$ cat src/rtl/counter_sequencer.sv
// Run-control sequencer for an external up/down counter: prescaled step pulses,
// once/ping-pong/free-run modes, with start/stop handshakes.
module counter_sequencer #(
  parameter int unsigned TICK_DIV = 5000000,
  parameter int unsigned CNT_W    = 8
) (
  input  logic             clk,
  input  logic             reset,
  input  logic             start,
  input  logic             stop,
  input  logic [1:0]       mode,
  input  logic [CNT_W-1:0] lo_lim,
  input  logic [CNT_W-1:0] hi_lim,
  input  logic [CNT_W-1:0] count,
  output logic             cnt_enable,
  output logic             cnt_up,
  output logic             busy,
  output logic             done,
  output logic             err,
  output logic [1:0]       state
);

  localparam int unsigned      PRE_W    = (TICK_DIV > 1) ? $clog2(TICK_DIV) : 1;
  localparam logic [PRE_W-1:0] PRE_LAST = PRE_W'(TICK_DIV - 1);

  localparam logic [1:0] MODE_DOWN_ONCE = 2'b01;
  localparam logic [1:0] MODE_PING_PONG = 2'b10;
  localparam logic [1:0] MODE_FREE_RUN  = 2'b11;

  typedef enum logic [1:0] {
    IDLE     = 2'b00,
    RUN_UP   = 2'b01,
    RUN_DOWN = 2'b10
  } state_e;

  state_e             state_q;
  state_e             state_d;
  logic [PRE_W-1:0]   pre_q;
  logic [PRE_W-1:0]   pre_d;
  logic [1:0]         mode_q;
  logic [1:0]         mode_d;
  logic [CNT_W-1:0]   lo_q;
  logic [CNT_W-1:0]   lo_d;
  logic [CNT_W-1:0]   hi_q;
  logic [CNT_W-1:0]   hi_d;
  logic               enable_d;
  logic               up_d;
  logic               busy_d;
  logic               done_d;
  logic               err_d;
  logic               tick;

  assign state = state_q;
  assign tick  = (pre_q == PRE_LAST);

  // Next-state, prescaler and pulse decode
  always_comb begin
    state_d  = state_q;
    pre_d    = '0;
    mode_d   = mode_q;
    lo_d     = lo_q;
    hi_d     = hi_q;
    enable_d = 1'b0;
    done_d   = 1'b0;
    err_d    = 1'b0;

    case (state_q)
      IDLE: begin
        if (start && !stop) begin
          if ((mode == MODE_FREE_RUN) || (lo_lim <= hi_lim)) begin
            state_d = (mode == MODE_DOWN_ONCE) ? RUN_DOWN : RUN_UP;
            mode_d  = mode;
            lo_d    = lo_lim;
            hi_d    = hi_lim;
          end else begin
            err_d = 1'b1;
          end
        end
      end
      RUN_UP: begin
        if (tick) begin
          if ((mode_q == MODE_FREE_RUN) || (count < hi_q)) begin
            enable_d = 1'b1;
          end else if (mode_q == MODE_PING_PONG) begin
            state_d  = RUN_DOWN;
            enable_d = (lo_q != hi_q);
          end else begin
            state_d = IDLE;
            done_d  = 1'b1;
          end
        end
      end
      RUN_DOWN: begin
        if (tick) begin
          if (count > lo_q) begin
            enable_d = 1'b1;
          end else if (mode_q == MODE_PING_PONG) begin
            state_d  = RUN_UP;
            enable_d = (lo_q != hi_q);
          end else begin
            state_d = IDLE;
            done_d  = 1'b1;
          end
        end
      end
      default: state_d = IDLE;
    endcase

    // stop wins over any coincident tick or start
    if (stop) begin
      state_d  = IDLE;
      enable_d = 1'b0;
      done_d   = 1'b0;
    end

    // Prescaler only advances while a run continues; any run entry restarts it at 0
    if ((state_q != IDLE) && (state_d != IDLE)) begin
      pre_d = tick ? '0 : pre_q + PRE_W'(1);
    end

    up_d   = (state_d != RUN_DOWN);
    busy_d = (state_d != IDLE);
  end

  // State and registered outputs, synchronous active-low reset
  always_ff @(posedge clk) begin
    if (!reset) begin
      state_q    <= IDLE;
      pre_q      <= '0;
      mode_q     <= '0;
      lo_q       <= '0;
      hi_q       <= '0;
      cnt_enable <= 1'b0;
      cnt_up     <= 1'b1;
      busy       <= 1'b0;
      done       <= 1'b0;
      err        <= 1'b0;
    end else begin
      state_q    <= state_d;
      pre_q      <= pre_d;
      mode_q     <= mode_d;
      lo_q       <= lo_d;
      hi_q       <= hi_d;
      cnt_enable <= enable_d;
      cnt_up     <= up_d;
      busy       <= busy_d;
      done       <= done_d;
      err        <= err_d;
    end
  end

endmodule
$ cat config.mk
export PLATFORM = ihp-sg13g2
export DESIGN_NAME = counter_sequencer
export DESIGN_NICKNAME = d
export VERILOG_FILES = /design/src/rtl/counter_sequencer.sv
export SDC_FILE = /design/constraint.sdc
export NUM_CORES = 1
export LEC_CHECK = 0
export ABC_AREA = 1
export BUFFER_PORTS_ARGS = -buffer_cell sg13g2_buf_4
export CAP_MARGIN = 15
export CORE_MARGIN = 24
export CORE_UTILIZATION = 62
export DETAILED_ROUTE_END_ITERATION = 7
export HOLD_SLACK_MARGIN = 0.06
export PLACE_DENSITY_LB_ADDON = 0.05
export SYNTH_ARGS = -nofsm -noshare
export SYNTH_HDL_FRONTEND = slang
export SYNTH_SLANG_ARGS = --single-unit
$ cat constraint.sdc
create_clock -name clk -period 3.65 [get_ports clk]
set_clock_uncertainty 0.05 [all_clocks]
set_input_delay 0.365 -clock clk [delete_from_list [all_inputs] [get_ports clk]]
set_output_delay 0.365 -clock clk [all_outputs]
set_load 0.02 [all_outputs]
==> results of run 1 <==
## final timing paths
kind                     endpoint  slack, ns  cells after the start
max          pre_q[22]$_SDFF_PP0_       1.39                     11
min                err$_SDFF_PN0_       0.25                      2
max reg2reg  pre_q[22]$_SDFF_PP0_       1.39                     11
min reg2reg   pre_q[0]$_SDFF_PP0_       0.26                      1
## power groups by stage
stage / Combinational, mW / Clock (mW) / Sequential (mW)
after floorplan: 0.0484 / 0 / 0.742
after global placement: 0.0818 / 0 / 0.743
after detailed placement: 0.0839 / 0 / 0.744
after CTS: 0.0841 / 0.204 / 0.734
after global routing: 0.0963 / 0.221 / 0.735
final: 0.0858 / 0.198 / 0.735
## flip-flops by register name, indices dropped and copies added, names as in the netlist
register	count
pre_q	23
hi_q	8
lo_q	8
mode_q	2
state	2
busy	1
cnt_enable	1
cnt_up	1
done	1
err	1
## metrics by stage
| step | setup WS (ns) | instances | area [um2] | util [%] | total power [mW] |
|---|---|---|---|---|---|
| 2_1_floorplan | 1.77 | 377 | 5100 | - | 0.790 |
| 3_3_place_gp | 1.48 | 415 | 5630 | 77.5 | 0.825 |
| 3_5_place_dp | 1.40 | 415 | 5630 | 77.5 | 0.828 |
| 4_1_cts | 1.39 | 424 | 5760 | 79.3 | 1.02 |
| 5_1_grt | 1.16 | 424 | 5760 | 79.3 | 1.05 |
| 6_report | 1.39 | 424 | 5760 | 79.3 | 1.02 |
## placed cells by master, fill, tap and decap left out
| cell | count |
|---|---|
| a22oi_1 | 21 |
| dfrbpq_1 | 48 |
| a21oi_1 | 26 |
| xor2_1 | 3 |
| a21o_1 | 1 |
| or4_1 | 1 |
| nand4_1 | 9 |
| buf_1 | 9 |
| nor4_1 | 6 |
| nand2_1 | 35 |
| and2_1 | 3 |
| o21ai_1 | 32 |
| tiehi | 48 |
| nand2b_1 | 4 |
| nand3b_1 | 3 |
| xnor2_1 | 13 |
| nor2_1 | 39 |
| inv_2 | 1 |
| nor3_1 | 3 |
| nor2b_1 | 2 |
| nand2_2 | 1 |
| buf_4 | 45 |
| inv_1 | 58 |
| nand3_1 | 8 |
| nor2b_2 | 1 |
| nor3_2 | 4 |
## cell families (layout without fill, tap and decap cells)
family,after synthesis,in the layout,synth area share [%]
AND/OR/NAND/NOR,119,119,21.5
flip-flops,48,48,49.5
buffers and inverters,66,113,7.86
AO/OA/AOI/OAI,80,80,16.1
XOR/XNOR,16,16,4.88
other,1,48,0.153
## cell type report
cell class,count,area share [%]
flip-flops and latches,48,40.8
tie cells,48,6.04
multi-input cells,215,35.1
inverters,59,5.60
clock buffers,9,2.27
repair buffers,45,10.2
## critical path: stages (launching register included)
cell and delay [ns]:
dfrbpq_1 0.22, nand2_2 0.09, nor3_2 0.14, nand4_1 0.24
nor3_2 0.20, nand4_1 0.25, nor3_2 0.20, nand4_1 0.26
nor3_2 0.22, nand3_1 0.13, nand2_1 0.06, nor2b_2 0.09
## routing by layer
layer / track usage [%] / vias to the layer above / share of wire, %
Metal3: 11.1 / 81 / 46
Metal4: 0.102 / 0 / 4.2
Metal1: - / 1269 / -
Metal2: 16.8 / 1009 / 50
Metal5: 0 / - / 0
==> metrics.md, run 1 <==
| Metric | Value |
|---|---|
| Worst setup SP type | `flop` |
| Required @ worst endpoint | `3.72 ns` |
| Fin crit share | `62.0%` |
| WL Metal4 | `356 um` |
| Vias in the first global route | `2449` |
| Synthesized instance count | `330` |
| TAP cells | `0` |
| Initial DRC Count | `137` |
| Nets | `456` |
| Pwr Density | `177 nW/um2` |
| Slew Limit Fails | `0` |
| Register Area | `2350 um2` |
| PostCTS Resize Cnt | `0` |
| Routed length per placed instance | `just over 20 um` |
| Internal | `0.854 mW` |
| Grt ovf | `0` |
| Die H | `136 um` |
| DR pass1 iterations | `4` |
| Hold Slack | `0.254 ns` |
| FF+latch count, synth | `48` |
| Avg Cell Area, Syn | `~14 um2` |
| Die Width | `136 um` |
| Die area | `18400 um2` |
| Count of final setup violators | `0` |
| CTS H-tree lvls | `3` |
| Number of buffers added for setup after CTS | `0` |
| Hold Crit Class | `in -> reg` |
| Hpwl dp | `7120 um` |
| Drc violations | `0` |
| Max_cap viols | `0` |
| CTS sink count | `between 40 and 50` |
| Total Routed Length | `8540 um` |
| Top FF cell, synth | `dfrbpq_1` |
| Worst-Skew Late Latency | `0.23 ns` |
| Vias per cell | `5.56` |
| Cell Area, Synth | `roughly 4800 um2` |
| Sequential power share | `72.1%` |
| R2r startpoint | `pre_q[0]$_SDFF_PP0_` |
| Metal2 WL | `4290 um` |
| Crit Path Max Fanout | `6` |
| Max Freq | `around 440 MHz` |
| Multi-input gate area | `2020 um2` |
| Hold path start | `stop` |
| Slew HR | `90.2%` |
| Metal3 wire len | `3890 um` |
| Sum Neg Setup Slack | `0 ns` |
| Root Buffer | `buf_4` |
| Sequential area share after synthesis | `between 40% and 50%` |
| Least-Margin Pin Slew | `0.246 ns` |
| Maximum clock path buffer count | `2` |
| CP startpoint | `pre_q[0]$_SDFF_PP0_` |
| Max-fanout violation count | `0` |
| Total CTS buffers | `9` |
| Worst setup EP type | `flop` |
| Hold bufs inserted after CTS | `0` |
| Clock share of power | `19.5%` |
| Area Overhead vs Synth | `21.2%` |
| Static leakage power | `roughly 120 nW` |
| Synth area leaders | `dfrbpq_1 (49%), inv_1 (6.6%), o21ai_1 (6.1%)` |
| Buffers on Ports | `36` |
| Final Hold Fails | `0` |
| Starting Density | `65.5%` |
| Synth warnings | `1` |
| ANT nets after route | `0` |
| IR drop worst, VDD | `1.32 mV` |
| Share of cells above drive strength 1 | `about an eighth` |
| Global-route wire length before repair | `14000 um` |
| # diodes | `0` |
| Top-count cell post-synth | `inv_1` |
| RSZ-0062 raised after global routing | `no` |
| Largest net degree at the start of global routing | `9` |
| Top cells by count, synth | `inv_1 (58), dfrbpq_1 (48), nor2_1 (39)` |
| RD Place Congestion | `0.502` |
| Yosys top cell by area | `dfrbpq_1` |
| Fill count | `345` |
| Tot GR Track Use | `under 10%` |
| Initial antenna violation count | `0` |
| Critical Path AT | `2.33 ns` |
| CTS tree | `built` |
| Ports | `37` |
| Row cnt | `22` |
| Number of distinct library cells after synthesis | `25` |
| Worst-path clk slew | `0.05 ns` |
| Top-area cell type share of the netlist area | `49.5%` |
| Critical path type | `reg -> reg` |
| Net Sw Power | `0.164 mW` |
| Combinational Power Share | `8.4%` |
| Routed vias | `between 2k and 2.5k` |
| Status | `completed` |
| Fin crit period | `2.26 ns` |
| Switching Share | `16.1%` |
| Core Region | `7260 um2` |
No activity file was read; power rests on OpenSTA's default activity.
==> run 2: changes to the inputs <==
CORE_UTILIZATION = 52   (was 62)
clock period = 1.9 ns   (was 3.65 ns; I/O delays follow)
==> run 2 against run 1 <==
Against the previous run: cell area increased by 2.5%; total power increased by 92%; via count decreased by 0.47%; worst setup slack got worse by 1.2 ns; first-iteration DRC count decreased by 23%; largest power group unchanged.
==> metrics.md, run 2 (synthesis results as in run 1) <==
| Metric | Value |
|---|---|
| Area Overhead vs Synth | `24.2%` |
| Worst-path clk slew | `0.05 ns (about the same)` |
| Final Power | `1.96 mW (+92%)` |
| Die H | `144 um (+5.9%)` |
| IR drop worst, VDD | `2.35 mV (+79%)` |
| Hold Crit Class | `in -> reg` |
| Pwr Density | `331 nW/um2 (+87%)` |
| Starting Density | `54.9% (-11 points)` |
| CTS H-tree lvls | `3 (unchanged)` |
| Routed length per placed instance | `19.0 um (-5.6%)` |
| CTS sink count | `48 (unchanged)` |
| Drc violations | `0 (unchanged)` |
| Global-route wire length before repair | `13400 um (-4.5%)` |
| Switching Share | `15.9% (-0.18 points)` |
| Die area | `20600 um2 (+12%)` |
| Commonest non-fill, non-tap cell in the layout | `inv_1` |
| Metal3 wire len | `4160 um (+7.0%)` |
| RSZ-0062 raised after global routing | `no` |
| Initial antenna violation count | `0 (unchanged)` |
| Worst setup SP type | `flop` |
| Sum Neg Setup Slack | `0 ns (unchanged)` |
| Crit Path Max Fanout | `4 (-2)` |
| Required @ worst endpoint | `1.95 ns (-1.77 ns)` |
| Critical Path AT | `1.78 ns (-0.55 ns)` |
| Net Sw Power | `0.312 mW (+90%)` |
| Total CTS buffers | `9 (unchanged)` |
| Final Hold Fails | `0 (unchanged)` |
| Row cnt | `24 (+9.1%)` |
| ANT nets after route | `0 (unchanged)` |
| Largest net degree at the start of global routing | `9 (unchanged)` |
| Combinational Power Share | `8.4% (about the same)` |
| Share of cells above drive strength 1 | `13.2% (+0.95 points)` |
| Vias in the first global route | `2399 (-2.0%)` |
| # diodes | `0 (unchanged)` |
| Slew HR | `92.6% (+2.4 points)` |
| Max_cap viols | `0 (unchanged)` |
| Final setup margin | `0.170 ns (-1.21 ns)` |
| Hpwl dp | `6880 um (-3.5%)` |
| Metal2 WL | `3850 um (-10%)` |
| Slew Limit Fails | `0 (unchanged)` |
| Fin crit share | `91.0% (+29 points)` |
| Total Routed Length | `8350 um (-2.2%)` |
| Maximum clock path buffer count | `2 (unchanged)` |
| Critical path type | `reg -> reg` |
| Fin crit period | `1.73 ns (-0.535 ns)` |
| Clock share of power | `19.4% (about the same)` |
| Max-fanout violation count | `0 (unchanged)` |
| Most frequent cells in the layout | `inv_1 (57), dfrbpq_1 (48), tiehi (48)` |
| Worst-Skew Late Latency | `0.23 ns (about the same)` |
| Status | `completed` |
| Largest Register | `pre_q` |
| Hold Slack | `0.0943 ns (-0.159 ns)` |
| Die Width | `144 um (+5.9%)` |
| Tot GR Track Use | `5.88% (-0.95 points)` |
| Worst setup EP type | `flop` |
| Static leakage power | `193 nW (+65%)` |
| Largest register FFs | `23 (unchanged)` |
| Grt ovf | `0 (unchanged)` |
| Max Freq | `578 MHz (+31%)` |
| Largest registers | `pre_q x23, hi_q x8, lo_q x8` |
| Reg-to-reg slack, setup | `0.17 ns (-1.21 ns)` |
| DR pass1 iterations | `4 (unchanged)` |
| RD Place Congestion | `0.524 (+4.2%)` |
| Buffers on Ports | `36 (unchanged)` |
| Ports | `37 (unchanged)` |
| CTS tree | `built` |
| WL Metal4 | `314 um (-12%)` |
| Least-Margin Pin Slew | `0.186 ns (-0.0592 ns)` |
| Initial DRC Count | `106 (-23%)` |
| Internal | `1.64 mW (+92%)` |
| Dpl ws | `0.0829 ns (-1.31 ns)` |
| Finished Core Util | `68.2% (-11 points)` |
| Root Buffer | `buf_4` |
| TAP cells | `0 (unchanged)` |
| Sequential power share | `72.2% (about the same)` |
| Routed vias | `2348 (-0.47%)` |
| Nets | `471 (+3.3%)` |
| Count of final setup violators | `0 (unchanged)` |
| Core Region | `8670 um2 (+19%)` |
| Vias per cell | `5.35 (-3.9%)` |
| Fill count | `463 (+34%)` |
==> run 2: changes by cell type in the layout (fill, tap and decap cells not counted), sizes merged <==
cell and change:
buf +14, dlygate4sd3 +1
==> run 2: power groups by stage <==
stage | sequential (mW) | clock [mW] | combinational, mW
after floorplan | 1.43 | 0 | 0.0929
after global placement | 1.43 | 0 | 0.159
after detailed placement | 1.43 | 0 | 0.161
after CTS | 1.41 | 0.395 | 0.162
after global routing | 1.41 | 0.435 | 0.186
final | 1.41 | 0.380 | 0.164
==> run 2: through the flow <==
step | cells | instance area (um2)
after detailed placement | 426 | 5710
after global routing | 439 | 5910
after CTS | 436 | 5860
final | 439 | 5910
after floorplan | 377 | 5100
after global placement | 426 | 5710
==> run 2: worst max-delay path, stage by stage (launching register included) <==
cell	delay (ns)
dfrbpq_1	0.22
nand2_2	0.08
nor3_2	0.14
nand4_1	0.19
nor3_2	0.11
nand4_1	0.16
nor3_2	0.11
nand4_1	0.15
nor3_2	0.12
buf_1	0.13
nand2b_1	0.07
a21oi_1	0.07
==> run 2: worst paths after layout <==
path | from | endpoint | depth (start not counted)
max | pre_q[0]$_SDFF_PP0_ | pre_q[20]$_SDFF_PP0_ | 11
min | start | err$_SDFF_PN0_ | 3
max reg2reg | pre_q[0]$_SDFF_PP0_ | pre_q[20]$_SDFF_PP0_ | 11
min reg2reg | mode_q[1]$_SDFFE_PN0P_ | mode_q[1]$_SDFFE_PN0P_ | 2
==> run 2: final cells by class <==
| class | count | area, um2 | share of cell area, % |
|---|---|---|---|
| Clock buffer | 9 | 131 | 2.21 |
| Inverter | 59 | 325 | 5.50 |
| Multi-Input combinational cell | 215 | 2040 | 34.6 |
| Sequential cell | 48 | 2350 | 39.8 |
| Tie cell | 48 | 348 | 5.90 |
| Timing Repair Buffer | 60 | 709 | 12.0 |
==> run 2: metal layers <==
| metal | vias up | GRT usage [%] | part of all wire [%] |
|---|---|---|---|
| Metal2 | 992 | 13.2 | 46 |
| Metal4 | 4 | 0.183 | 3.8 |
| Metal3 | 53 | 10.4 | 50 |
| Metal5 | - | 0 | 0.29 |
| Metal1 | 1299 | - | - |
==> run 2: repair_timing <==
item                       CTS  global route
setup buffers                0             3
hold endpoints to repair     1             0
resized for setup            0             6
hold buffers                 1             0
setup endpoints to repair    0            20
==> run 3: changes to the inputs <==
REMOVE_ABC_BUFFERS = 1   (was default)
==> run 3 against run 2 <==
Against the previous run: first-iteration DRC count increased by 35%; utilization decreased by 0.44 points; routed wire length increased by 1.7%; sequential share of layout area increased by 0.26 points; clock-buffer cell count unchanged; sequential cell count unchanged; clock power increased by 2%; hold slack got worse by 0.0070 ns; global-route usage increased by 0.13 points; via count decreased by 1.8%; register-to-register slack got worse by 0.04 ns; total power increased by 0.43%; largest power group unchanged.
==> metrics.md, run 3 (synthesis results as in run 1) <==
| Metric | Value |
|---|---|
| Critical Path AT | `1.82 ns (+0.04 ns)` |
| Crit Path Max Fanout | `4 (unchanged)` |
| Die H | `144 um (unchanged)` |
| Max Freq | `565 MHz (-2.2%)` |
| Grt ovf | `0 (unchanged)` |
| Largest net degree at the start of global routing | `9 (unchanged)` |
| Status | `completed` |
| Top Usage Layer GRT | `Metal2` |
| Die Width | `144 um (unchanged)` |
| Buffers on Ports | `36 (unchanged)` |
| Maximum clock path buffer count | `2 (unchanged)` |
| Worst setup SP type | `flop` |
| CTS tree | `built` |
| Vias per cell | `5.30 (-0.89%)` |
| Metal4 Use GR | `0% (-0.18 points)` |
| Routed vias | `2306 (-1.8%)` |
| Sum Neg Setup Slack | `0 ns (unchanged)` |
| Metal3 wire len | `4080 um (-1.9%)` |
| Root Buffer | `buf_4` |
| Slew Limit Fails | `0 (unchanged)` |
| Row cnt | `24 (unchanged)` |
| RSZ-0062 raised after global routing | `no` |
| Vias in the first global route | `2400 (+0.042%)` |
| WL Metal4 | `122 um (-61%)` |
| CTS H-tree lvls | `3 (unchanged)` |
| Die area | `20600 um2 (unchanged)` |
| Critical path type | `reg -> reg` |
| Static leakage power | `194 nW (+0.59%)` |
| Global-route wire length before repair | `13800 um (+3.1%)` |
| Share of cells above drive strength 1 | `13.3% (+0.12 points)` |
| RD Place Congestion | `0.521 (-0.57%)` |
| # diodes | `0 (unchanged)` |
| Worst-Skew Late Latency | `0.23 ns (about the same)` |
| Fin crit share | `93.1% (+2.0 points)` |
| Ports | `37 (unchanged)` |
| Drc violations | `0 (unchanged)` |
| Dpl ws | `0.0666 ns (-0.0164 ns)` |
| Least-Margin Pin Slew | `0.212 ns (+0.0257 ns)` |
| CTS sink count | `48 (unchanged)` |
| Total Routed Length | `8480 um (+1.7%)` |
| IR drop worst, VDD | `2.98 mV (+27%)` |
| GR Layer Usage Metal3 | `10.3% (-0.12 points)` |
| DR pass1 iterations | `4 (unchanged)` |
| Total CTS buffers | `9 (unchanged)` |
| Largest Register | `pre_q` |
| Metal2 Use GR | `14.2% (+0.96 points)` |
| Hold path cells | `3 (unchanged)` |
| Initial antenna violation count | `0 (unchanged)` |
| Worst-path clk slew | `0.05 ns (about the same)` |
| CP delay by family, top | `simple AND/OR/NAND/NOR gates` |
| Routed length per placed instance | `19.5 um (+2.6%)` |
| Slew HR | `91.5% (-1.0 points)` |
| Hpwl dp | `6930 um (+0.77%)` |
| Required @ worst endpoint | `1.95 ns (about the same)` |
| Most frequent cells in the layout | `inv_1 (57), dfrbpq_1 (48), tiehi (48)` |
| Largest stage delay, worst path | `0.22 ns (about the same)` |
| Largest register FFs | `23 (unchanged)` |
| Hold Crit Class | `in -> reg` |
| Nets | `467 (-0.85%)` |
| Worst setup EP type | `flop` |
| Worst path depth | `11 (unchanged)` |
| Tot GR Track Use | `6.01% (+0.13 points)` |
| Metal2 WL | `4280 um (+11%)` |
| Fin crit period | `1.77 ns (+0.0389 ns)` |
| Starting Density | `54.9% (unchanged)` |
| Crit-path slowest cell | `dfrbpq_1` |
| Largest registers | `pre_q x23, hi_q x8, lo_q x8` |
| Reg2reg path depth | `11 (unchanged)` |
| Core Region | `8670 um2 (unchanged)` |
| TAP cells | `0 (unchanged)` |
| Max_cap viols | `0 (unchanged)` |
| Area Overhead vs Synth | `23.4%` |
| Initial DRC Count | `143 (+35%)` |
| Cell mode on critical path | `nor3_2` |
| Final Hold Fails | `0 (unchanged)` |
| CP Cell Sequence | `nand2_2 > nor3_2 > nand4_1 > nor3_2 > nand4_1 > nor3_2 > nand4_1 > nor3_2 > buf_1 > nand2b_1 > a21oi_1` |
| Max-fanout violation count | `0 (unchanged)` |
| Pwr Density | `335 nW/um2 (+1.1%)` |
| Count of final setup violators | `0 (unchanged)` |
| Worst path bufs/invs | `1 (unchanged)` |
| Final setup margin | `0.131 ns (-0.0389 ns)` |
| Commonest non-fill, non-tap cell in the layout | `inv_1` |
| ANT nets after route | `0 (unchanged)` |
## run 3: changes by cell type in the layout (fill, tap and decap cells not counted)
cell,before,now
buf_2,2,3
nor4_1,5,6
buf_1,21,16
nor4_2,1,0
## run 3: cell type report
cell class	count	area (um2)
Timing Repair Buffer	56	682
Multi-Input combinational cell	215	2030
Inverter	59	325
Fill cell	470	2800
Clock buffer	9	131
Sequential cell	48	2350
Tie cell	48	348
## run 3: worst min-delay path: stages
cell	delay, ns
buf_4	0.08
o21ai_1	0.04
a21oi_1	0.03
## run 3: stage by stage
stage	power (mW)	util, %	std cells	cell area (um2)	hold WS (ns)
final	1.96	67.7	435	5870	0.0873
after global placement	1.59	65.8	424	5700	0.229
after floorplan	1.51	-	370	5050	0.201
after CTS	1.97	67.5	434	5850	0.0787
after detailed placement	1.59	65.8	424	5700	0.242
after global routing	2.04	67.7	435	5870	0.0712
## run 3: routing by layer
layer,part of all wire [%],vias up
Metal4,1.4,2
Metal5,0.035,-
Metal3,48,35
Metal2,50,975
Metal1,-,1294
## run 3: what timing repair did
action,CTS,global route
hold buffers,1,0
endpoints found under the setup margin,0,16
resized for setup,0,6
hold endpoints to repair,1,0
setup buffers,0,1
## run 3: final timing paths
kind                                          start                    to  slack [ns]
worst max-delay path            pre_q[0]$_SDFF_PP0_  pre_q[20]$_SDFF_PP0_        0.13
worst min-delay path                          reset  hi_q[4]$_SDFFE_PN0P_        0.09
worst max register to register  pre_q[0]$_SDFF_PP0_  pre_q[20]$_SDFF_PP0_        0.13
worst min register to register  pre_q[0]$_SDFF_PP0_   pre_q[0]$_SDFF_PP0_        0.25
## run 3: report_power, final
| group | switching [mW] | internal, mW | total (mW) |
|---|---|---|---|
| Combinational | 0.0924 | 0.0719 | 0.164 |
| Clock | 0.214 | 0.174 | 0.388 |
| Sequential | 0.0144 | 1.40 | 1.41 |
